===== src/rtl/led_display_pkg.sv =====
// Shared constants and helpers for the seven-segment display driver and monitor.
// Select-bus classification lives here so both sides agree on one-hot decoding.
package led_display_pkg;

    localparam int DIGIT_NUM = 8;
    localparam int SEG_W     = 8;
    localparam int IDX_W     = $clog2(DIGIT_NUM);

    typedef enum logic {
        S_IDLE,
        S_TRACK
    } mon_state_t;

    typedef enum logic [1:0] {
        SEL_ZERO,
        SEL_ONE,
        SEL_MULTI
    } sel_class_t;

    function automatic sel_class_t classify(logic [DIGIT_NUM-1:0] v);
        if (v == '0)
            return SEL_ZERO;
        else if ((v & (v - DIGIT_NUM'(1))) == '0)
            return SEL_ONE;
        else
            return SEL_MULTI;
    endfunction

    function automatic logic [IDX_W-1:0] onehot_idx(logic [DIGIT_NUM-1:0] v);
        logic [IDX_W-1:0] idx;
        idx = '0;
        for (int i = 0; i < DIGIT_NUM; i++) begin
            if (v[i])
                idx = IDX_W'(i);
        end
        return idx;
    endfunction

endpackage


===== src/rtl/seg_monitor_sync.sv =====
// Parameterized-width two-flop synchronizer with asynchronous active-low reset.
// Used to bring the tapped display pins into the monitor clock domain.
module seg_monitor_sync #(
    parameter int WIDTH = 16
) (
    input  logic             clk,
    input  logic             rst_n,
    input  logic [WIDTH-1:0] d,
    output logic [WIDTH-1:0] q
);

    logic [WIDTH-1:0] meta;

    always_ff @(posedge clk or negedge rst_n) begin
        if (!rst_n) begin
            meta <= '0;
            q    <= '0;
        end else begin
            meta <= d;
            q    <= meta;
        end
    end

endmodule


===== src/rtl/led_display_monitor.sv =====
// Passive observer of the multiplexed seven-segment bus; rebuilds the
// static 8-digit image, per-digit liveness and a scan-wrap pulse.
module led_display_monitor
    import led_display_pkg::*;
#(
    parameter logic VALID_SIGNAL   = 1'b0,
    parameter int   STABLE_CYCLES  = 16,
    parameter int   TIMEOUT_CYCLES = 2_000_000
) (
    input  logic                       external_clk,
    input  logic                       external_rstn,
    input  logic [SEG_W-1:0]           led_display_seg,
    input  logic [DIGIT_NUM-1:0]       led_display_sel,
    output logic [DIGIT_NUM*SEG_W-1:0] digit_seg,
    output logic [DIGIT_NUM-1:0]       digit_valid,
    output logic                       frame_done,
    output logic                       sel_error
);

    localparam int              WIN_W    = $clog2(TIMEOUT_CYCLES);
    localparam logic [WIN_W-1:0] WIN_LAST = WIN_W'(TIMEOUT_CYCLES - 1);
    localparam logic [15:0]      STABLE   = 16'(STABLE_CYCLES);

    logic [DIGIT_NUM+SEG_W-1:0] sync_bus;
    logic [DIGIT_NUM-1:0]       sel_n;
    logic [SEG_W-1:0]           seg_n;
    sel_class_t                 cls;
    logic [IDX_W-1:0]           idx_s;

    seg_monitor_sync #(
        .WIDTH (DIGIT_NUM + SEG_W)
    ) u_sync (
        .clk   (external_clk),
        .rst_n (external_rstn),
        .d     ({led_display_sel, led_display_seg}),
        .q     (sync_bus)
    );

    // Normalize so a 1 always means "pin at its active level".
    assign sel_n = sync_bus[DIGIT_NUM+SEG_W-1:SEG_W] ~^ {DIGIT_NUM{VALID_SIGNAL}};
    assign seg_n = sync_bus[SEG_W-1:0] ~^ {SEG_W{VALID_SIGNAL}};
    assign cls   = classify(sel_n);
    assign idx_s = onehot_idx(sel_n);

    mon_state_t           state, state_d;
    logic [IDX_W-1:0]     cand_idx, cand_idx_d;
    logic [SEG_W-1:0]     cand_seg, cand_seg_d;
    logic [15:0]          cnt, cnt_d;
    logic                 committed, committed_d;
    logic                 commit;
    logic [DIGIT_NUM-1:0] commit_vec;
    logic [DIGIT_NUM-1:0] seen, seen_d;
    logic [DIGIT_NUM-1:0] valid_d;
    logic [DIGIT_NUM*SEG_W-1:0] seg_d;
    logic [IDX_W-1:0]     last_idx;
    logic                 have_last;
    logic [WIN_W-1:0]     win_cnt;
    logic                 win_wrap;

    always_comb begin
        state_d     = S_IDLE;
        cand_idx_d  = cand_idx;
        cand_seg_d  = cand_seg;
        cnt_d       = '0;
        committed_d = 1'b0;
        commit      = (state == S_TRACK) && (cnt == STABLE) && !committed;
        case (cls)
            SEL_ONE: begin
                state_d = S_TRACK;
                if (state == S_TRACK && idx_s == cand_idx && seg_n == cand_seg) begin
                    cnt_d       = (cnt == STABLE) ? cnt : cnt + 16'd1;
                    committed_d = committed | commit;
                end else begin
                    cand_idx_d = idx_s;
                    cand_seg_d = seg_n;
                    cnt_d      = 16'd1;
                end
            end
            default: begin
                state_d = S_IDLE;
            end
        endcase
    end

    assign win_wrap   = (win_cnt == WIN_LAST);
    assign commit_vec = commit ? (DIGIT_NUM'(1) << cand_idx) : '0;

    // Window wrap rebuilds liveness from what was committed during the window.
    always_comb begin
        valid_d = win_wrap ? (seen | commit_vec) : (digit_valid | commit_vec);
        seen_d  = win_wrap ? commit_vec : (seen | commit_vec);
        seg_d   = digit_seg;
        for (int i = 0; i < DIGIT_NUM; i++) begin
            if (commit_vec[i])
                seg_d[i*SEG_W +: SEG_W] = cand_seg;
            else if (!valid_d[i])
                seg_d[i*SEG_W +: SEG_W] = '0;
        end
    end

    always_ff @(posedge external_clk or negedge external_rstn) begin
        if (!external_rstn) begin
            state       <= S_IDLE;
            cand_idx    <= '0;
            cand_seg    <= '0;
            cnt         <= '0;
            committed   <= 1'b0;
            seen        <= '0;
            last_idx    <= '0;
            have_last   <= 1'b0;
            win_cnt     <= '0;
            digit_seg   <= '0;
            digit_valid <= '0;
            frame_done  <= 1'b0;
            sel_error   <= 1'b0;
        end else begin
            state       <= state_d;
            cand_idx    <= cand_idx_d;
            cand_seg    <= cand_seg_d;
            cnt         <= cnt_d;
            committed   <= committed_d;
            seen        <= seen_d;
            win_cnt     <= win_wrap ? '0 : win_cnt + WIN_W'(1);
            digit_seg   <= seg_d;
            digit_valid <= valid_d;
            sel_error   <= (cls == SEL_MULTI);
            frame_done  <= commit && have_last && (cand_idx <= last_idx);
            if (commit) begin
                last_idx  <= cand_idx;
                have_last <= 1'b1;
            end
        end
    end

endmodule


===== config.mk =====
export PLATFORM = asap7
export DESIGN_NAME = led_display_monitor
export DESIGN_NICKNAME = d
export VERILOG_FILES = /design/src/rtl/led_display_pkg.sv /design/src/rtl/seg_monitor_sync.sv /design/src/rtl/led_display_monitor.sv
export SDC_FILE = /design/constraint.sdc
export NUM_CORES = 1
export LEC_CHECK = 0
export ABC_AREA = 1
export BUFFER_PORTS_ARGS = -buffer_cell BUFx4_ASAP7_75t_R
export CAP_MARGIN = 20
export CELL_PAD_IN_SITES_DETAIL_PLACEMENT = 0
export CELL_PAD_IN_SITES_GLOBAL_PLACEMENT = 1
export CORE_ASPECT_RATIO = 0.75
export CORE_MARGIN = 1
export CORE_UTILIZATION = 45
export CORNER = TC
export DETAILED_ROUTE_END_ITERATION = 8
export MAX_ROUTING_LAYER = M5
export PLACE_DENSITY_LB_ADDON = 0.1
export RECOVER_POWER = 100
export SYNTH_ARGS = -nofsm -noshare
export SYNTH_HDL_FRONTEND = slang
export SYNTH_HIERARCHICAL = 1
export SYNTH_MINIMUM_KEEP_SIZE = 0
export SYNTH_SLANG_ARGS = --single-unit

===== constraint.sdc =====
# times in ps, capacitances in fF
create_clock -name external_clk -period 290 [get_ports external_clk]
set_clock_uncertainty 10 [all_clocks]
set_input_delay 14.5 -clock external_clk [delete_from_list [all_inputs] [get_ports external_clk]]
set_output_delay 14.5 -clock external_clk [all_outputs]
set_load 10 [all_outputs]

===== asap7_excerpts/config.mk =====
# Some lines of asap7/config.mk
# The design's config.mk overrides what is set with ?=.
export DONT_USE_CELLS          = *x1p*_ASAP7* *xp*_ASAP7*
export DONT_USE_CELLS          += SDF* ICG*
export PLACE_DENSITY ?= 0.60
export MIN_ROUTING_LAYER       ?= M2
export MIN_CLK_ROUTING_LAYER   ?= M4
export MAX_ROUTING_LAYER       ?= M7

===== asap7_excerpts/tech.lef =====
# Some lines of asap7/lef/asap7_tech_1x_201209.lef
LAYER M2
  TYPE ROUTING ;
  DIRECTION HORIZONTAL ;
  WIDTH 0.018 ;
  PITCH 0.045 0.036 ;
END M2
LAYER M3
  TYPE ROUTING ;
  DIRECTION VERTICAL ;
  PITCH 0.036 ;
  WIDTH 0.018 ;
END M3
LAYER M4
  TYPE ROUTING ;
  DIRECTION HORIZONTAL ;
  PITCH 0.048 ;
  WIDTH 0.024 ;
END M4
LAYER M5
  TYPE ROUTING ;
  DIRECTION VERTICAL ;
  PITCH 0.048 ;
  WIDTH 0.024 ;
END M5
LAYER M6
  TYPE ROUTING ;
  DIRECTION HORIZONTAL ;
  PITCH 0.064 ;
  WIDTH 0.032 ;
END M6
LAYER M7
  TYPE ROUTING ;
  DIRECTION VERTICAL ;
  PITCH 0.064 ;
  WIDTH 0.032 ;
  TYPE ROUTING ;
  DIRECTION VERTICAL ;
END M7
# Some lines of asap7/lef/asap7sc7p5t_28_R_1x_220121a.lef
SITE asap7sc7p5t
  CLASS CORE ;
  SIZE 0.054 BY 0.270 ;
END asap7sc7p5t

===== asap7_excerpts/setRC.tcl =====
# Some lines of asap7/setRC.tcl
# Resistance in kohm and capacitance in fF, per um of wire. Final timing uses extracted values instead.
set_layer_rc -layer M2 -resistance 4.62311E-02 -capacitance 1.84542E-01
set_layer_rc -layer M3 -resistance 3.63251E-02 -capacitance 1.53955E-01
set_layer_rc -layer M4 -resistance 2.03083E-02 -capacitance 1.89434E-01
set_layer_rc -layer M5 -resistance 1.93005E-02 -capacitance 1.71593E-01
set_layer_rc -layer M6 -resistance 1.18619E-02 -capacitance 1.76146E-01
set_layer_rc -layer M7 -resistance 1.25311E-02 -capacitance 1.47030E-01
set_wire_rc -signal -resistance 3.23151E-02 -capacitance 1.73323E-01
set_wire_rc -clock -resistance 5.13971E-02 -capacitance 1.44549E-01

===== asap7_excerpts/cells.lib =====
/* Parts of the Liberty data used for synthesis and timing (excerpt, values as in the source).
   Cells: for some kinds of gate, the type with the most total area after synthesis (run 1). Some
   cells of the worst setup path after layout (run 1) are included. Some of that path's arcs have
   their delay table, in full. Of an arc's conditions, only those that set its delay on the path are
   kept. All files have the units and conditions of the first. Everything else is left out. */
/* asap7/lib/NLDM/asap7sc7p5t_INVBUF_RVT_TT_nldm_220122.lib.gz */
library (asap7sc7p5t_INVBUF_RVT_TT_nldm_211120) {
  delay_model : table_lookup;
  capacitive_load_unit (1,ff);
  leakage_power_unit : "1pW";
  time_unit : "1ps";
  voltage_unit : "1V";
  input_threshold_pct_fall : 50;
  input_threshold_pct_rise : 50;
  nom_temperature : 25;
  nom_voltage : 0.7;
  output_threshold_pct_fall : 50;
  output_threshold_pct_rise : 50;
  slew_lower_threshold_pct_fall : 10;
  slew_lower_threshold_pct_rise : 10;
  slew_upper_threshold_pct_fall : 90;
  slew_upper_threshold_pct_rise : 90;
  operating_conditions (PVT_0P7V_25C) {
    process : 1;
    temperature : 25;
    voltage : 0.7;
  }
  lu_table_template (delay_template_7x7_x1) {
    variable_1 : input_net_transition;
    variable_2 : total_output_net_capacitance;
  }
  cell (BUFx6f_ASAP7_75t_R) {
    area : 0.1458;
    pin (Y) {
      direction : output;
      function : "A";
      max_capacitance : 184.32;
      timing () {
        related_pin : "A";
        timing_sense : positive_unate;
        timing_type : combinational;
        cell_fall (delay_template_7x7_x1) {
          index_1 ("5, 10, 20, 40, 80, 160, 320");
          index_2 ("2.88, 5.76, 11.52, 23.04, 46.08, 92.16, 184.32");
          values ( \
            "15.8558, 18.1043, 21.8641, 28.5753, 41.4033, 66.7055, 117.228", \
            "17.6858, 19.9362, 23.7036, 30.4251, 43.2495, 68.5685, 119.083", \
            "21.2604, 23.4789, 27.2467, 33.9522, 46.7578, 72.028, 122.543", \
            "27.2737, 29.6023, 33.501, 40.2615, 53.0502, 78.4474, 128.971", \
            "35.5785, 38.1133, 42.1747, 49.1103, 61.9839, 87.2891, 137.748", \
            "46.8189, 49.6562, 54.0969, 61.3466, 74.2953, 99.6163, 150.213", \
            "62.2754, 65.5446, 70.569, 78.3292, 91.6669, 116.761, 167" \
          );
        }
      }
    }
    pin (A) {
      direction : input;
      capacitance : 1.20287;
      rise_capacitance : 1.20169;
      fall_capacitance : 1.20287;
    }
  }
  cell (INVx1_ASAP7_75t_R) {
    area : 0.04374;
    leakage_power () {
      value : 51.1588;
    }
    pin (Y) {
      direction : output;
      function : "!A";
      max_capacitance : 46.08;
    }
    pin (A) {
      direction : input;
      capacitance : 0.619928;
      rise_capacitance : 0.619928;
      fall_capacitance : 0.619647;
    }
  }
  cell (INVx2_ASAP7_75t_R) {
    area : 0.05832;
    pin (Y) {
      direction : output;
      function : "!A";
      max_capacitance : 92.16;
      timing () {
        related_pin : "A";
        timing_sense : negative_unate;
        timing_type : combinational;
        cell_fall (delay_template_7x7_x1) {
          index_1 ("5, 10, 20, 40, 80, 160, 320");
          index_2 ("1.44, 2.88, 5.76, 11.52, 23.04, 46.08, 92.16");
          values ( \
            "5.72438, 8.12161, 12.8499, 22.1735, 40.862, 78.2716, 153.012", \
            "7.30973, 9.83937, 14.5092, 23.8839, 42.5137, 79.938, 154.639", \
            "9.59509, 12.9774, 18.1067, 27.4291, 46.1422, 83.5147, 158.124", \
            "12.5998, 17.2747, 24.2315, 34.7631, 53.3924, 90.5851, 165.239", \
            "16.4394, 22.9061, 32.6405, 46.77, 67.9027, 104.956, 179.416", \
            "21.1929, 30.1373, 43.4081, 62.7872, 91.71, 134.283, 208.809", \
            "26.7563, 38.9331, 57.5861, 84.5454, 124.127, 182.486, 267.653" \
          );
        }
      }
    }
    pin (A) {
      direction : input;
      capacitance : 1.19281;
      rise_capacitance : 1.19281;
      fall_capacitance : 1.19161;
    }
  }
}
/* asap7/lib/NLDM/asap7sc7p5t_OA_RVT_TT_nldm_211120.lib.gz */
library (asap7sc7p5t_OA_RVT_TT_nldm_211120) {
  lu_table_template (delay_template_7x7_x1) {
    variable_1 : input_net_transition;
    variable_2 : total_output_net_capacitance;
  }
  cell (OAI21x1_ASAP7_75t_R) {
    area : 0.11664;
    leakage_power () {
      value : 140.085;
    }
    pin (Y) {
      direction : output;
      function : "(!A1 * !A2) + (!B)";
      max_capacitance : 46.08;
      timing () {
        related_pin : "B";
        timing_sense : negative_unate;
        timing_type : combinational;
        when : "(!A1 * A2)";
        cell_fall (delay_template_7x7_x1) {
          index_1 ("5, 10, 20, 40, 80, 160, 320");
          index_2 ("0.72, 1.44, 2.88, 5.76, 11.52, 23.04, 46.08");
          values ( \
            "8.22744, 10.3949, 14.5718, 22.8155, 39.2879, 71.8663, 137.19", \
            "9.81541, 11.8825, 16.1018, 24.424, 40.7615, 73.4679, 138.733", \
            "12.418, 15.0063, 19.373, 27.5656, 44.0847, 76.5652, 142.019", \
            "15.9785, 19.4435, 25.0625, 34.3845, 50.7779, 83.1818, 148.368", \
            "20.6534, 25.3402, 32.9824, 45.1841, 64.108, 96.8758, 162.109", \
            "26.772, 32.9743, 43.1117, 59.5788, 85.2036, 123.983, 189.428", \
            "34.6669, 42.8067, 56.4126, 78.2367, 112.787, 164.733, 242.815" \
          );
        }
      }
    }
    pin (A1) {
      direction : input;
      capacitance : 1.1124;
      rise_capacitance : 1.1124;
      fall_capacitance : 1.09705;
    }
    pin (A2) {
      direction : input;
      capacitance : 0.952497;
      rise_capacitance : 0.952497;
      fall_capacitance : 0.952422;
    }
    pin (B) {
      direction : input;
      capacitance : 1.25069;
      rise_capacitance : 1.24855;
      fall_capacitance : 1.25069;
    }
  }
}
/* asap7/lib/NLDM/asap7sc7p5t_SEQ_RVT_TT_nldm_220123.lib */
library (asap7sc7p5t_SEQ_RVT_TT_nldm_220123) {
  cell (DFFASRHQNx1_ASAP7_75t_R) {
    area : 0.37908;
    leakage_power () {
      value : 288.555;
    }
    pin (QN) {
      direction : output;
      function : "IQN";
      max_capacitance : 46.08;
    }
    pin (CLK) {
      direction : input;
      capacitance : 0.462899;
      rise_capacitance : 0.462899;
      fall_capacitance : 0.461096;
    }
    pin (D) {
      direction : input;
      capacitance : 0.561679;
      rise_capacitance : 0.561679;
      fall_capacitance : 0.558755;
    }
    pin (RESETN) {
      direction : input;
      capacitance : 0.73979;
      rise_capacitance : 0.73979;
      fall_capacitance : 0.737324;
    }
    pin (SETN) {
      direction : input;
      capacitance : 1.07945;
      rise_capacitance : 1.07724;
      fall_capacitance : 1.07945;
    }
    ff (IQN,IQNN) {
      clear : "!SETN";
      clocked_on : "CLK";
      next_state : "!D";
      preset : "!RESETN";
    }
  }
}
/* asap7/lib/NLDM/asap7sc7p5t_SIMPLE_RVT_TT_nldm_211120.lib.gz */
library (asap7sc7p5t_SIMPLE_RVT_TT_nldm_211120) {
  cell (NAND3x1_ASAP7_75t_R) {
    area : 0.16038;
    leakage_power () {
      value : 116.986;
    }
    pin (Y) {
      direction : output;
      function : "(!A) + (!B) + (!C)";
      max_capacitance : 46.08;
    }
    pin (A) {
      direction : input;
      capacitance : 1.29358;
      rise_capacitance : 1.29249;
      fall_capacitance : 1.29358;
    }
    pin (B) {
      direction : input;
      capacitance : 1.26033;
      rise_capacitance : 1.26033;
      fall_capacitance : 1.20717;
    }
    pin (C) {
      direction : input;
      capacitance : 1.208;
      rise_capacitance : 1.208;
      fall_capacitance : 1.14982;
    }
  }
  cell (NOR2x1_ASAP7_75t_R) {
    area : 0.08748;
    leakage_power () {
      value : 82.0628;
    }
    pin (Y) {
      direction : output;
      function : "(!A * !B)";
      max_capacitance : 46.08;
    }
    pin (A) {
      direction : input;
      capacitance : 1.00136;
      rise_capacitance : 0.963743;
      fall_capacitance : 1.00136;
    }
    pin (B) {
      direction : input;
      capacitance : 1.01718;
      rise_capacitance : 1.01718;
      fall_capacitance : 1.01471;
    }
  }
}

# [Word level (Yosys, flattened, before mapping)]
# Cells that the tools add are included.
[totals] ff_bits=168 latchBits=0 mem_bits_rw=0 rom_bits=0 inputBits=18 output_inout_bits=74 elab_cells=94 n_memories=0
[op_classes] add_sub_neg=3 n_mul=0 div=0 order_cmp=1 eq_ne=15 shifts=1 mux=35 bitwise_logic=7 reduce_logical=10
[op_table] cell="2-to-1 mux 8 bit" n=19
[op_table] cell="2-to-1 mux 16 bit" n=3
[op_table] cell="adder 21 x 1 -> 21 bit, second input constant" n=1
[op_table] cell="== test 21 bit, second input constant" n=1
[op_table] cell="2-to-1 mux 21 bit" n=1
[op_table] cell="2-to-1 mux 3 bit" n=6
[op_table] cell="adder 16 x 1 -> 16 bit, second input constant" n=1
[op_table] cell="== test 16 x 5 -> 1 bit, second input constant" n=1
[op_table] cell="zero test 8 bit" n=2
[op_table] cell="!= test 2 bit, second input constant" n=8
[op_table] cell="inverter 8 bit" n=2
[op_table] cell="bitwise OR 8 bit" n=2
[op_table] cell="bitwise AND 8 bit" n=1
[op_table] cell="== test 8 bit" n=1
[op_table] cell="<< shifter 1 x 3 -> 8 bit, first input constant" n=1
[op_table] cell="subtractor 8 x 1 -> 8 bit, second input constant" n=1
[op_table] cell="logical AND 1 bit" n=6
[op_table] cell="2-to-1 mux 1 bit" n=4
[op_table] cell="2-to-1 mux 2 bit" n=2
[op_table] cell="== test 3 bit" n=1
[op_table] cell="<= comparator 3 bit" n=1
[op_table] cell="!= test 3 bit, second input constant" n=1
[op_table] cell="== test 2 x 1 -> 1 bit, second input constant" n=1
[op_table] cell="== test 2 bit, second input constant" n=1
[op_table] cell="other kinds (4)" n=4

# [Longest topological paths before layout]
# Gate-level depths: netlist (run 1).
[logic_depth] ltp_word=13 ltp_mapped=12 depth_no_buf=11

# [Hierarchy]
# The synthesis (run 1) kept the hierarchy.
[modules_own_cells] mod="led_display_monitor" instances=1 cells_each=744 area_each_um2=112.004
[modules_own_cells] mod="seg_monitor_sync" instances=1 cells_each=65 area_each_um2=14.507

# [Least setup slack after synthesis (run 1)]
# OpenSTA, ideal clock, no wires.
[synth_timing] kind="flip-flop to flip-flop" start="reg win_cnt[0]" end="reg digit_seg[48]" setup_time_ps=28.5 arrival_time_ps=282.2 required_ps=251.5 setup_slack_ps=-30.8 path_stages_with_launch=11 period_less_slack_ps=320.8 cell_sequence="DFFASRHQNx1 > NOR2x2 > NAND2x2 > NOR2x1 > NAND2x2 > INVx3 > BUFx6f > AO21x1 > NAND2x1 > OAI21x1 > OAI21x1"
[synth_via] elab_chain_cells=3
[synth_lines] element="start, declared" line="led_display_monitor.sv:57" rtl="logic [WIN_W-1:0] win_cnt;"
[synth_lines] element="start signal, assigned" line="led_display_monitor.sv:123" rtl="win_cnt <= win_wrap ? '0 : win_cnt + WIN_W'(1);"
[synth_lines] element="== test 21 bit" line="led_display_monitor.sv:85" rtl="assign win_wrap = (win_cnt == WIN_LAST);"
[synth_lines] element="2-to-1 mux 8 bit" line="led_display_monitor.sv:90" rtl="valid_d = win_wrap ? (seen | commit_vec) : (digit_valid | commit_vec);"
[synth_lines] element="!= test 2 bit (no line)"
[synth_lines] element="end signal, assigned" line="led_display_monitor.sv:124" rtl="digit_seg <= seg_d;"
[synth_lines] element="end, declared" line="led_display_monitor.sv:14" rtl="output logic [DIGIT_NUM*SEG_W-1:0] digit_seg,"
# Every way passes these cells.
# A chain may end at the register's enable or synchronous reset.

# [Worst setup path in the final report (run 1)]
[layout_timing] start="reg cnt[4]" end="reg digit_seg[59]"
[layout_via] elab_chain_cells=7 word_cells_on_any_way=9
[layout_lines] element="start, declared" line="led_display_monitor.sv:48" rtl="logic [15:0] cnt, cnt_d;"
[layout_lines] element="start signal, assigned" line="led_display_monitor.sv:120" rtl="cnt <= cnt_d;"
[layout_lines] element="== test 16 x 5 -> 1 bit *" line="led_display_monitor.sv:66" rtl="commit = (state == S_TRACK) && (cnt == STABLE) && !committed;"
[layout_lines] element="logical AND 1 bit * (2 in a row)" line="led_display_monitor.sv:66"
[layout_lines] element="2-to-1 mux 8 bit *" line="led_display_monitor.sv:86" rtl="assign commit_vec = commit ? (DIGIT_NUM'(1) << cand_idx) : '0;"
[layout_lines] element="bitwise OR 8 bit" line="led_display_monitor.sv:90"
[layout_lines] element="2-to-1 mux 8 bit" line="led_display_monitor.sv:90"
[layout_lines] element="!= test 2 bit (no line)"
# Every way passes the cells marked *; elsewhere a longest branch is shown, timed or not.

# [The excerpt's cells in the synthesized netlist (run 1)]
[synth_cell_usage] lib_cell="DFFASRHQNx1" n=168 area_um2=63.685
[synth_cell_usage] lib_cell="NAND3x1" n=79 area_um2=12.670
[synth_cell_usage] lib_cell="OAI21x1" n=81 area_um2=9.448
[synth_cell_usage] lib_cell="INVx1" n=141 area_um2=6.167
[synth_cell_usage] lib_cell="NOR2x1" n=49 area_um2=4.287
[synth_cell_usage] lib_cell="BUFx6f" n=5 area_um2=0.729
[synth_cell_usage] lib_cell="INVx2" n=4 area_um2=0.233
[synth_cell_usage] lib_cell="types not in the excerpt (26)" n=282 area_um2=29.291
[synth_cell_usage] lib_cell="total" n=809 area_um2=126.511

# [Cell delays on the worst setup path of the routed design (run 1)]
# Loads are pin plus wire capacitance. Wire resistance can move a delay away from a plain table lookup.
[layout_launch] kind="flip-flop to flip-flop" launch_clk_at_ps=85.4
[layout_arcs] lib_cell="DFFASRHQNx1" pins="CLK -> QN" edge_in_out="rise -> rise" input_wire_delay_ps=0.0 input_slew_ps=18.2 fanout=2 load_fF=2.03 arc_delay_ps=64.4
[layout_arcs] lib_cell="INVx2" pins="A -> Y" edge_in_out="rise -> fall" input_wire_delay_ps=0.1 input_slew_ps=32.0 fanout=2 load_fF=2.02 arc_delay_ps=13.0
[layout_arcs] lib_cell="NAND2x1" pins="B -> Y" edge_in_out="fall -> rise" input_wire_delay_ps=0.2 input_slew_ps=14.7 fanout=1 load_fF=1.20 arc_delay_ps=13.7
[layout_arcs] lib_cell="NOR2x1" pins="B -> Y" edge_in_out="rise -> fall" input_wire_delay_ps=0.1 input_slew_ps=21.5 fanout=2 load_fF=2.29 arc_delay_ps=18.1
[layout_arcs] lib_cell="NAND2x1" pins="B -> Y" edge_in_out="fall -> rise" input_wire_delay_ps=0.2 input_slew_ps=22.9 fanout=1 load_fF=1.06 arc_delay_ps=15.6
[layout_arcs] lib_cell="NOR2x1" pins="A -> Y" edge_in_out="rise -> fall" input_wire_delay_ps=0.1 input_slew_ps=18.8 fanout=2 load_fF=2.18 arc_delay_ps=18.4
[layout_arcs] lib_cell="NAND3x1" pins="A -> Y" edge_in_out="fall -> rise" input_wire_delay_ps=0.3 input_slew_ps=21.7 fanout=3 load_fF=3.13 arc_delay_ps=25.3
[layout_arcs] lib_cell="NOR2x1" pins="B -> Y" edge_in_out="rise -> fall" input_wire_delay_ps=0.7 input_slew_ps=45.1 fanout=2 load_fF=3.11 arc_delay_ps=27.9
[layout_arcs] lib_cell="BUFx6f" pins="A -> Y" edge_in_out="fall -> fall" input_wire_delay_ps=0.7 input_slew_ps=31.9 fanout=4 load_fF=6.80 arc_delay_ps=27.6
[layout_arcs] lib_cell="BUFx12f" pins="A -> Y" edge_in_out="fall -> fall" input_wire_delay_ps=0.5 input_slew_ps=13.5 fanout=12 load_fF=26.81 arc_delay_ps=22.9
[layout_arcs] lib_cell="NAND3x1" pins="A -> Y" edge_in_out="fall -> rise" input_wire_delay_ps=7.4 input_slew_ps=33.2 fanout=1 load_fF=1.52 arc_delay_ps=22.3
[layout_arcs] lib_cell="OAI21x1" pins="B -> Y" edge_in_out="rise -> fall" input_wire_delay_ps=0.2 input_slew_ps=41.4 fanout=1 load_fF=0.73 arc_delay_ps=16.2
[layout_path_end] arrival_time_ps=381.5 required_ps=356.8 setup_slack_ps=-24.7

==> results.cfg, run 1 <==
[status]
status = finished, violations left
violations = setup timing

[timing]
rsz0062_at_grt = yes
hold_viol = 0
tns_ps = -1315
fin_ws_ps = -24.7
report.final.slew_viol_count = 0
fin_crit_ps = 315
max-slew-margin-rel_pct = 37.6
tightest_slew_ps = 200
finalCritPeriodShare_pct = 109
hold_ws_ps = 1.45
fmaxAchievable_mhz = 3180
setup_viol = 96

[clocking]
cts_sinks = 168
clk_pin_slew_ps = 18
tritoncts = done
clk_latency_ps = 86
root_buffer = BUFx4
cts_made_buffers = 17
cts_max_path_buffers = 2
htree_levels = 4

[final_layout]
final_nets = 1304
diodes = 0
multi_input_area_um2 = 54.2
syn2layout_area_growth_pct = 35.2
seqCellArea_um2 = 63.7
design_area_um2 = 171
fillers = 1505
drive_gt1_share_pct = 38.1

[worst_hold_path]
hp-class = in2async

[routing]
num_vias = 8454
wl_per_cell_um = 1.78
via_per_inst = 6.02
routed_wl_mm = 2.50
drc_errors = 0
drt_first_pass_iters = 4
antenna_left = 0
drt_iter0_drc = 124

[job]
cap_violations = 0

[critical_path]
critPathCaptureType = flop
worstSetupPathType = reg2reg
start_kind = flop
reg2reg_depth = 11
worst_ep_required_time_ps = 357
cp_max_fo = 12
crit_arrival_ps = 382

[global_routing]
grt_pass1_vias = 7809
gr-total-overflow = 0
grt_pass1_wl_mm = 3.97
grt_max_degree = 42
grt_use_total_pct = 11.6

[synthesis]
synth_top_area_cell = DFFASRHQNx1
seq_area_frac_synth_pct = 50.3
yosys.area.top_type_share_pct = 50.3
synth.avg_cell_area_um2 = 0.156
synth-async-reset-ratio_pct = 100
ys_ff_latch = 168
synth_area_um2 = 127
netlist_instances = 809
synthFlopType = DFFASRHQNx1
yosysUniqueCellTypes = 33
ys_warn_count = 33
synth_area_leaders = DFFASRHQNx1 50%, NAND3x1 10%, OAI21x1 7.5%

[placement]
dpl_cell_area_um2 = 155
hpwl_mm = 1.70
gp_congestion = 0.577
pre_cts_ws_ps = -25.2
io_buffer_count = 91

[die]
initial_core_util_pct = 45.7
fp.dieW_um = 21.4
dieArea_um2 = 353
core_area_um2 = 277
die_height_um = 16.5
fp-row-count = 53
io_pins = 92

[power]
power_density_nw_per_um2 = 7720
vdd_drop_max_uv = 4550
leakage_uw = 0.141
==> cell families after synthesis <==
kind of cell / after synthesis / synth area share (%)
buf+inv: 203 / 8.90
flops: 168 / 50.3
other cells: 2 / 0.0691
xor+xnor: 31 / 3.93
simple gates: 274 / 25.3
compound gates: 131 / 11.5
==> state kept, by name (all words and copies together), names as in the netlist <==
register,flops
have_last,1
committed,1
u_sync/q,16
state,1
sel_error,1
cand_seg,8
frame_done,1
win_cnt,21
last_idx,3
cand_idx,3
u_sync/meta,16
digit_valid,8
cnt,16
digit_seg,64
seen,8
==> cell type report <==
type	count	share of cell area [%]
flip-flops and latches	168	37.2
clock buffers	22	2.47
inverters	178	5.23
clock inverters	10	0.818
repair buffers	316	16.4
well taps	106	1.81
tie cells	168	4.30
multi-input cells	437	31.7
==> cells in the mapped netlist (9+ instances only) <==
cell type / number
BUFx2: 16
DFFASRHQNx1: 168
OA21x2: 9
OAI21x1: 81
INVx1: 141
NAND3x1: 79
NOR2x1: 49
XOR2x2: 26
NOR2x2: 15
AO21x1: 23
NOR3x1: 10
AND3x1: 10
NAND2x1: 87
INVx3: 33
==> what timing repair did <==
action	CTS	global route
gates cloned	2	5
gates resized for setup	36	29
setup endpoints to repair	113	111
hold buffers	85	0
endpoints found under the hold margin	184	0
pin swaps	28	12
setup buffers	17	7
==> routing by layer <==
metal	vias to the layer above	global-route usage [%]	wire length [um]
M7	-	-	0
M6	0	-	0
M5	0	2.13	61
M4	61	2.54	200
M3	396	16.6	1160
M2	4727	22.7	1080
M1	3270	-	-
==> power by group <==
part	switching (uW)	total (uW)	internal (uW)
sequential	14.3	449	434
combinational	184	272	88.5
clock	282	600	318
==> layout by cell type, fill, tap and decap left out, drive strengths merged <==
cell type,count
OR4,1
CKINVDC,2
BUF,338
NOR3,10
AO21,23
OR2,1
DFFASRHQN,168
XOR2,26
AO22,2
NOR2,65
XNOR2,5
OAI21,81
NAND2,93
NAND3,80
AO221,1
OR3,4
AOI21,8
AOI22,1
AND3,10
OA21,9
TIEHI,168
AND4,3
AO32,6
INV,186
AND2,8
==> worst max-delay path, stage by stage (launching register included) <==
cell and delay [ps]:
DFFASRHQNx1 64, INVx2 13, NAND2x1 14, NOR2x1 18, NAND2x1 16, NOR2x1 18, NAND3x1 25, NOR2x1 28
BUFx6f 28, BUFx12f 23, NAND3x1 22, OAI21x1 16
==> per-stage QoR <==
stage	std cells	util (%)	total power (uW)
2_1_floorplan	975	-	633
3_3_place_gp	1258	56.1	703
3_5_place_dp	1258	56.1	703
4_1_cts	1394	61.9	1330
5_1_grt	1405	61.8	1360
6_report	1405	61.8	1320
==> path summary, 6_finish.rpt <==
kind                       slack [ps]                        end                     start
max                               -25  digit_seg[59]$_DFFE_PN0P_        cnt[4]$_DFFE_PN0P_
min                                 1  digit_seg[51]$_DFFE_PN0P_             external_rstn
max reg2reg                       -25  digit_seg[59]$_DFFE_PN0P_        cnt[4]$_DFFE_PN0P_
min reg2reg                        38      u_sync/q[3]$_DFF_PN0_  u_sync/meta[3]$_DFF_PN0_
max in group asynchronous         104        cnt[10]$_DFFE_PN0P_             external_rstn
min in group external_clk          11   u_sync/meta[9]$_DFF_PN0_        led_display_sel[1]
Note: power is estimated with default switching activity, not from simulation.
==> run 2: changes to the inputs <==
--- a/config.mk
+++ b/config.mk
@@ -12,8 +12,9 @@
 export CELL_PAD_IN_SITES_GLOBAL_PLACEMENT = 1
 export CORE_ASPECT_RATIO = 0.75
 export CORE_MARGIN = 1
-export CORE_UTILIZATION = 45
+export CORE_UTILIZATION = 53
 export CORNER = TC
+export CTS_CLUSTER_DIAMETER = 40
 export DETAILED_ROUTE_END_ITERATION = 8
 export MAX_ROUTING_LAYER = M5
 export PLACE_DENSITY_LB_ADDON = 0.1
==> constraint.sdc (replaced) <==
# times in ps, capacitances in fF
create_clock -name external_clk -period 380 [get_ports external_clk]
set_clock_uncertainty 10 [all_clocks]
set_input_delay 0 -clock external_clk [delete_from_list [all_inputs] [get_ports external_clk]]
set_output_delay 0 -clock external_clk [all_outputs]
set_load 10 [all_outputs]
==> run 2 against run 1 <==
Net effect:
- the flow finishes with violations (slew limit)
- core utilization rose by 4.5 points
- worst hold slack better by 9.8 ps
- largest cell class unchanged
- via count fell by 4.6%
==> results.cfg, run 2 (synthesis gave the netlist of run 1 again) <==
[die]
fp-row-count = 49
dieArea_um2 = 305
die_height_um = 15.4
fp.dieW_um = 19.8
io_pins = 92
initial_core_util_pct = 53.8
core_area_um2 = 235

[timing]
report.final.slew_viol_count = 75
fin_crit_ps = 359
fin_ws_ps = 20.6
hold_viol = 0
fmaxAchievable_mhz = 2780
tns_ps = 0
max-slew-margin-rel_pct = -8.76
setup_viol = 0
finalCritPeriodShare_pct = 94.6
tightest_slew_ps = 348
rsz0062_at_grt = no

[global_routing]
grt_pass1_vias = 7436
grt_use_total_pct = 12.8
grt_max_degree = 75
gr-total-overflow = 0
grt_pass1_wl_mm = 3.77

[final_layout]
multi_input_area_um2 = 51.4
top_register = digit_seg
seqCellArea_um2 = 63.7
reg_top3 = digit_seg (64), win_cnt (21)
syn2layout_area_growth_pct = 23.2
final_cell_mix = 181 x BUFx2, 168 x DFFASRHQNx1, 168 x TIEHIx1
diodes = 0
final_common_cell = BUFx2
final_nets = 1196
largest_reg_flops = 64
drive_gt1_share_pct = 29.1
fillers = 1242

[routing]
drt_first_pass_iters = 4
wl_per_cell_um = 1.82
drt_iter0_drc = 137
routed_wl_mm = 2.35
via_per_inst = 6.26
antenna_left = 0
num_vias = 8067
drc_errors = 0

[clocking]
cts_resized = 0
tritoncts = done
clk_latency_ps = 87
htree_levels = 4
cts_sinks = 168
root_buffer = BUFx4
clk_pin_slew_ps = 21
cts_made_buffers = 17
cts_max_path_buffers = 2

[placement]
hpwl_mm = 1.55
pre_cts_ws_ps = 25.3
io_buffer_count = 91
gp_congestion = 0.570

[critical_path]
crit_buf_inv = 3
worst_ep_required_time_ps = 434
worstSetupPathType = reg2reg
crit_arrival_ps = 414
critPathCaptureType = flop
slowest_stage = DFFASRHQNx1
cpMostUsedCell = NOR2x2
worstPathCellList = INVx1, NAND2x2, NOR2x1, NOR2x2, NOR2x2, NAND2x2, NOR2x2, INVx2, AOI21x1, BUFx3, NAND2x1, NAND2x1
start_kind = flop
path_delay_family = simple AND/OR/NAND/NOR gates
crit_path_max_incr_delay_ps = 59
cp_max_fo = 8

[worst_hold_path]
hp-class = in2reg

[power]
power_density_nw_per_um2 = 6310
vdd_drop_max_uv = 3620
leakage_uw = 0.108

[status]
status = finished, violations left
violations = slew limit

[job]
cap_violations = 0
## run 2: final timing paths
kind | endpoint | startpoint | slack, ps | depth (start not counted)
worst max register to register | cand_seg[5]$_DFFE_PN0P_ | u_sync/q[12]$_DFF_PN0_ | 21 | 12
worst min register to register | u_sync/q[5]$_DFF_PN0_ | u_sync/meta[5]$_DFF_PN0_ | 37 | 1
min in group asynchronous | digit_seg[38]$_DFFE_PN0P_ | external_rstn | 22 | 6
worst max-delay path | cand_seg[5]$_DFFE_PN0P_ | u_sync/q[12]$_DFF_PN0_ | 21 | 12
max in group asynchronous | digit_seg[56]$_DFFE_PN0P_ | external_rstn | 198 | 7
worst min-delay path | u_sync/meta[13]$_DFF_PN0_ | led_display_sel[5] | 11 | 7
## run 2: metrics by stage
step | instances | total power (uW) | instance area, um^2 | hold slack [ps] | utilization (%)
after floorplan | 975 | 481 | 134 | -31.2 | -
after global placement | 1155 | 516 | 145 | 2.48 | 61.8
after detailed placement | 1155 | 517 | 145 | 2.54 | 61.8
after CTS | 1288 | 986 | 158 | 0.0441 | 67.4
after global routing | 1289 | 1010 | 156 | 8.59 | 66.3
final | 1289 | 983 | 156 | 11.3 | 66.3
## run 2: final cells by class
cell class | instances | area share (%)
inverters | 178 | 5.63
well taps | 98 | 1.83
flip-flops and latches | 168 | 40.8
multi-input cells | 436 | 32.9
repair buffers | 209 | 10.3
clock buffers | 20 | 2.53
clock inverters | 12 | 1.23
tie cells | 168 | 4.71
## run 2: worst reg2reg max path, stage by stage (launching register included)
cell and delay, ps:
DFFASRHQNx1 59, INVx1 29, NAND2x2 22, NOR2x1 33
NOR2x2 22, NOR2x2 14, NAND2x2 12, NOR2x2 22
INVx2 12, AOI21x1 30, BUFx3 42, NAND2x1 17
NAND2x1 12
## run 2: routing by layer
metal / GRT usage, % / wire length, um / up-vias
M1: - / - / 3062
M6: - / 0 / 0
M7: - / 0 / -
M4: 2.29 / 190 / 57
M5: 2.35 / 55 / 0
M3: 18.1 / 1090 / 420
M2: 25.8 / 1010 / 4528
## run 2: power by group
group,leakage (uW),total [uW],switching [uW],internal [uW]
Clock,0.00749,458,223,235
Combinational,0.0748,181,126,54.7
Sequential,0.0253,344,13.1,331
## run 2: repair_timing
item,CTS,global route
setup buffers,0,0
endpoints found under the hold margin,130,5
hold buffers,101,1
==> run 3: changes to the inputs <==
--- a/config.mk
+++ b/config.mk
@@ -8,16 +8,14 @@
 export ABC_AREA = 1
 export BUFFER_PORTS_ARGS = -buffer_cell BUFx4_ASAP7_75t_R
 export CAP_MARGIN = 20
-export CELL_PAD_IN_SITES_DETAIL_PLACEMENT = 0
-export CELL_PAD_IN_SITES_GLOBAL_PLACEMENT = 1
 export CORE_ASPECT_RATIO = 0.75
 export CORE_MARGIN = 1
-export CORE_UTILIZATION = 53
+export CORE_UTILIZATION = 45
 export CORNER = TC
 export CTS_CLUSTER_DIAMETER = 40
 export DETAILED_ROUTE_END_ITERATION = 8
 export MAX_ROUTING_LAYER = M5
-export PLACE_DENSITY_LB_ADDON = 0.1
+export PLACE_DENSITY = 0.65
 export RECOVER_POWER = 100
 export SYNTH_ARGS = -nofsm -noshare
 export SYNTH_HDL_FRONTEND = slang
==> run 3 against run 2 <==
Net effect:
- the flow now finishes without violations
- combinational power about the same
- cell count increased by 0.62%
- fmax increased by 0.58%
- global-route usage decreased by 1.6 points
- sequential cell count unchanged
- die area increased by 16%
- clock power about the same
- largest cell class unchanged
- largest power group unchanged
- highest routed layer unchanged
==> results.cfg, run 3 (synthesis gave the netlist of run 1 again) <==
[status]
status = complete, no violations

[die]
fp.dieW_um = 21.4
initial_core_util_pct = 45.7
die_height_um = 16.5
dieArea_um2 = 353
core_area_um2 = 277
io_pins = 92
fp-row-count = 53

[clocking]
tritoncts = done
cts_made_buffers = 17
htree_levels = 4
cts_sinks = 168
root_buffer = BUFx4
clk_latency_ps = 88
clk_pin_slew_ps = 20
cts_max_path_buffers = 2

[timing]
hold_viol = 0
max-slew-margin-rel_pct = 6.87
tightest_slew_ps = 298
hold_ws_ps = 8.48
finalCritPeriodShare_pct = 94.0
tns_ps = 0
setup_viol = 0
rsz0062_at_grt = no
report.final.slew_viol_count = 0
fin_crit_ps = 357
fmaxAchievable_mhz = 2800
fin_ws_ps = 22.7

[critical_path]
cp_max_fo = 18
start_kind = flop
regToRegStartpoint = win_cnt[0]$_DFF_PN0_
worstSetupPathType = reg2reg
r2r_end = win_cnt[20]$_DFF_PN0_
worst_ep_required_time_ps = 435
reg2reg_depth = 10
crit_arrival_ps = 412
critPathCaptureType = flop
worst-r2r-setup-slack_ps = 23

[final_layout]
seqCellArea_um2 = 63.7
diodes = 0
final_nets = 1196
syn2layout_area_growth_pct = 24.0
top_register = digit_seg
fillers = 1463
final_cell_mix = 179 x BUFx2, 168 x DFFASRHQNx1, 168 x TIEHIx1
drive_gt1_share_pct = 28.9
reg_top3 = digit_seg (64), win_cnt (21)
final_common_cell = BUFx2
largest_reg_flops = 64
multi_input_area_um2 = 51.4

[power]
seqPwrFrac_pct = 34.9
leakage_uw = 0.108
power_density_nw_per_um2 = 6290
power_uw = 987
switching_share_pct = 39.2
intPower_uw = 600
power.clock.fraction_pct = 46.7
vdd_drop_max_uv = 2970
p_sw_uw = 387
combPwrFrac_pct = 18.5

[global_routing]
gr-total-overflow = 0
grt_use_total_pct = 11.2
grt_max_degree = 66
grt_pass1_wl_mm = 3.80
grt_pass1_vias = 7408

[routing]
drc_errors = 0
drt_first_pass_iters = 4
num_vias = 8020
wl_per_cell_um = 1.84
m4_wirelength_um = 185
wl_m2_mm = 1.02
drt_iter0_drc = 155
routed-wl-m3_mm = 1.11
routed_wl_mm = 2.38
via_per_inst = 6.18
antenna_left = 0

[placement]
hpwl_mm = 1.59
gp_congestion = 0.596
io_buffer_count = 91
pre_cts_ws_ps = 32.9

[job]
cap_violations = 0

[worst_hold_path]
hp-class = in2async
## run 3: cell types whose count changed in the layout (fill, tap and decap cells not counted)
cell / delta
INVx6: -2
INVx3: -1
CKINVDCx6p67: +2
BUFx10: -2
CKINVDCx10: +1
INVx1: +2
BUFx8: -1
CKINVDCx5p33: +1
BUFx2: -2
INVx8: +2
BUFx3: +2
INVx2: -2
## run 3: cell type report
type,count,share of cell area [%]
Inverter,178,5.58
Multi-Input combinational cell,436,32.7
Tap cell,106,1.97
Clock buffer,17,2.15
Sequential cell,168,40.6
Timing Repair Buffer,209,10.2
Clock inverter,15,2.08
Tie cell,168,4.68
## run 3: worst max-delay path, cell delays in order (launching register included)
cell         delay [ps]
DFFASRHQNx1          69
NOR2x1               32
NAND2x2              23
NOR2x1               22
NAND2x2              23
INVx3                29
AND2x2               40
INVx1                14
BUFx2                37
OAI21x1              19
AOI21x1              15
## run 3: worst max path at each step
stage	depth (start not counted)	start	slack (ps)	to
3_5_place_dp	9	cnt[7]$_DFFE_PN0P_	33	digit_seg[42]$_DFFE_PN0P_
3_3_place_gp	9	cnt[0]$_DFFE_PN0P_	35	digit_seg[43]$_DFFE_PN0P_
4_1_cts	9	cnt[0]$_DFFE_PN0P_	32	digit_seg[43]$_DFFE_PN0P_
6_report	10	win_cnt[0]$_DFF_PN0_	23	win_cnt[20]$_DFF_PN0_
2_1_floorplan	10	win_cnt[0]$_DFF_PN0_	59	digit_seg[48]$_DFFE_PN0P_
5_1_grt	10	win_cnt[0]$_DFF_PN0_	8	win_cnt[20]$_DFF_PN0_
## run 3: repair_timing
| action | 4_1_cts | 5_1_grt |
|---|---|---|
| hold buffers | 101 | 0 |
| hold endpoints to repair | 81 | 0 |
| setup buffers | 0 | 0 |
| endpoints found under the setup margin | 0 | 0 |
## run 3: routing by layer
layer,vias up,share of wire (%),global-route usage [%]
M6,0,0,-
M1,3062,-,-
M2,4512,43,21.3
M4,65,7.8,2.43
M3,381,46,16.2
M5,0,3.0,2.41
M7,-,0,-
## run 3: through the flow
stage	area, um^2	instances	utilization, %
after floorplan	134	975	-
final	157	1297	56.7
after global placement	145	1164	52.6
after CTS	160	1297	57.7
after global routing	157	1297	56.7
after detailed placement	145	1164	52.6
## run 3: power groups by stage
stage                     Sequential (uW)  Combinational [uW]  Clock [uW]
after floorplan                       350                 131           0
after global placement                353                 164           0
after detailed placement              353                 165           0
after global routing                  345                 191         482
after CTS                             344                 182         465
final                                 344                 182         460
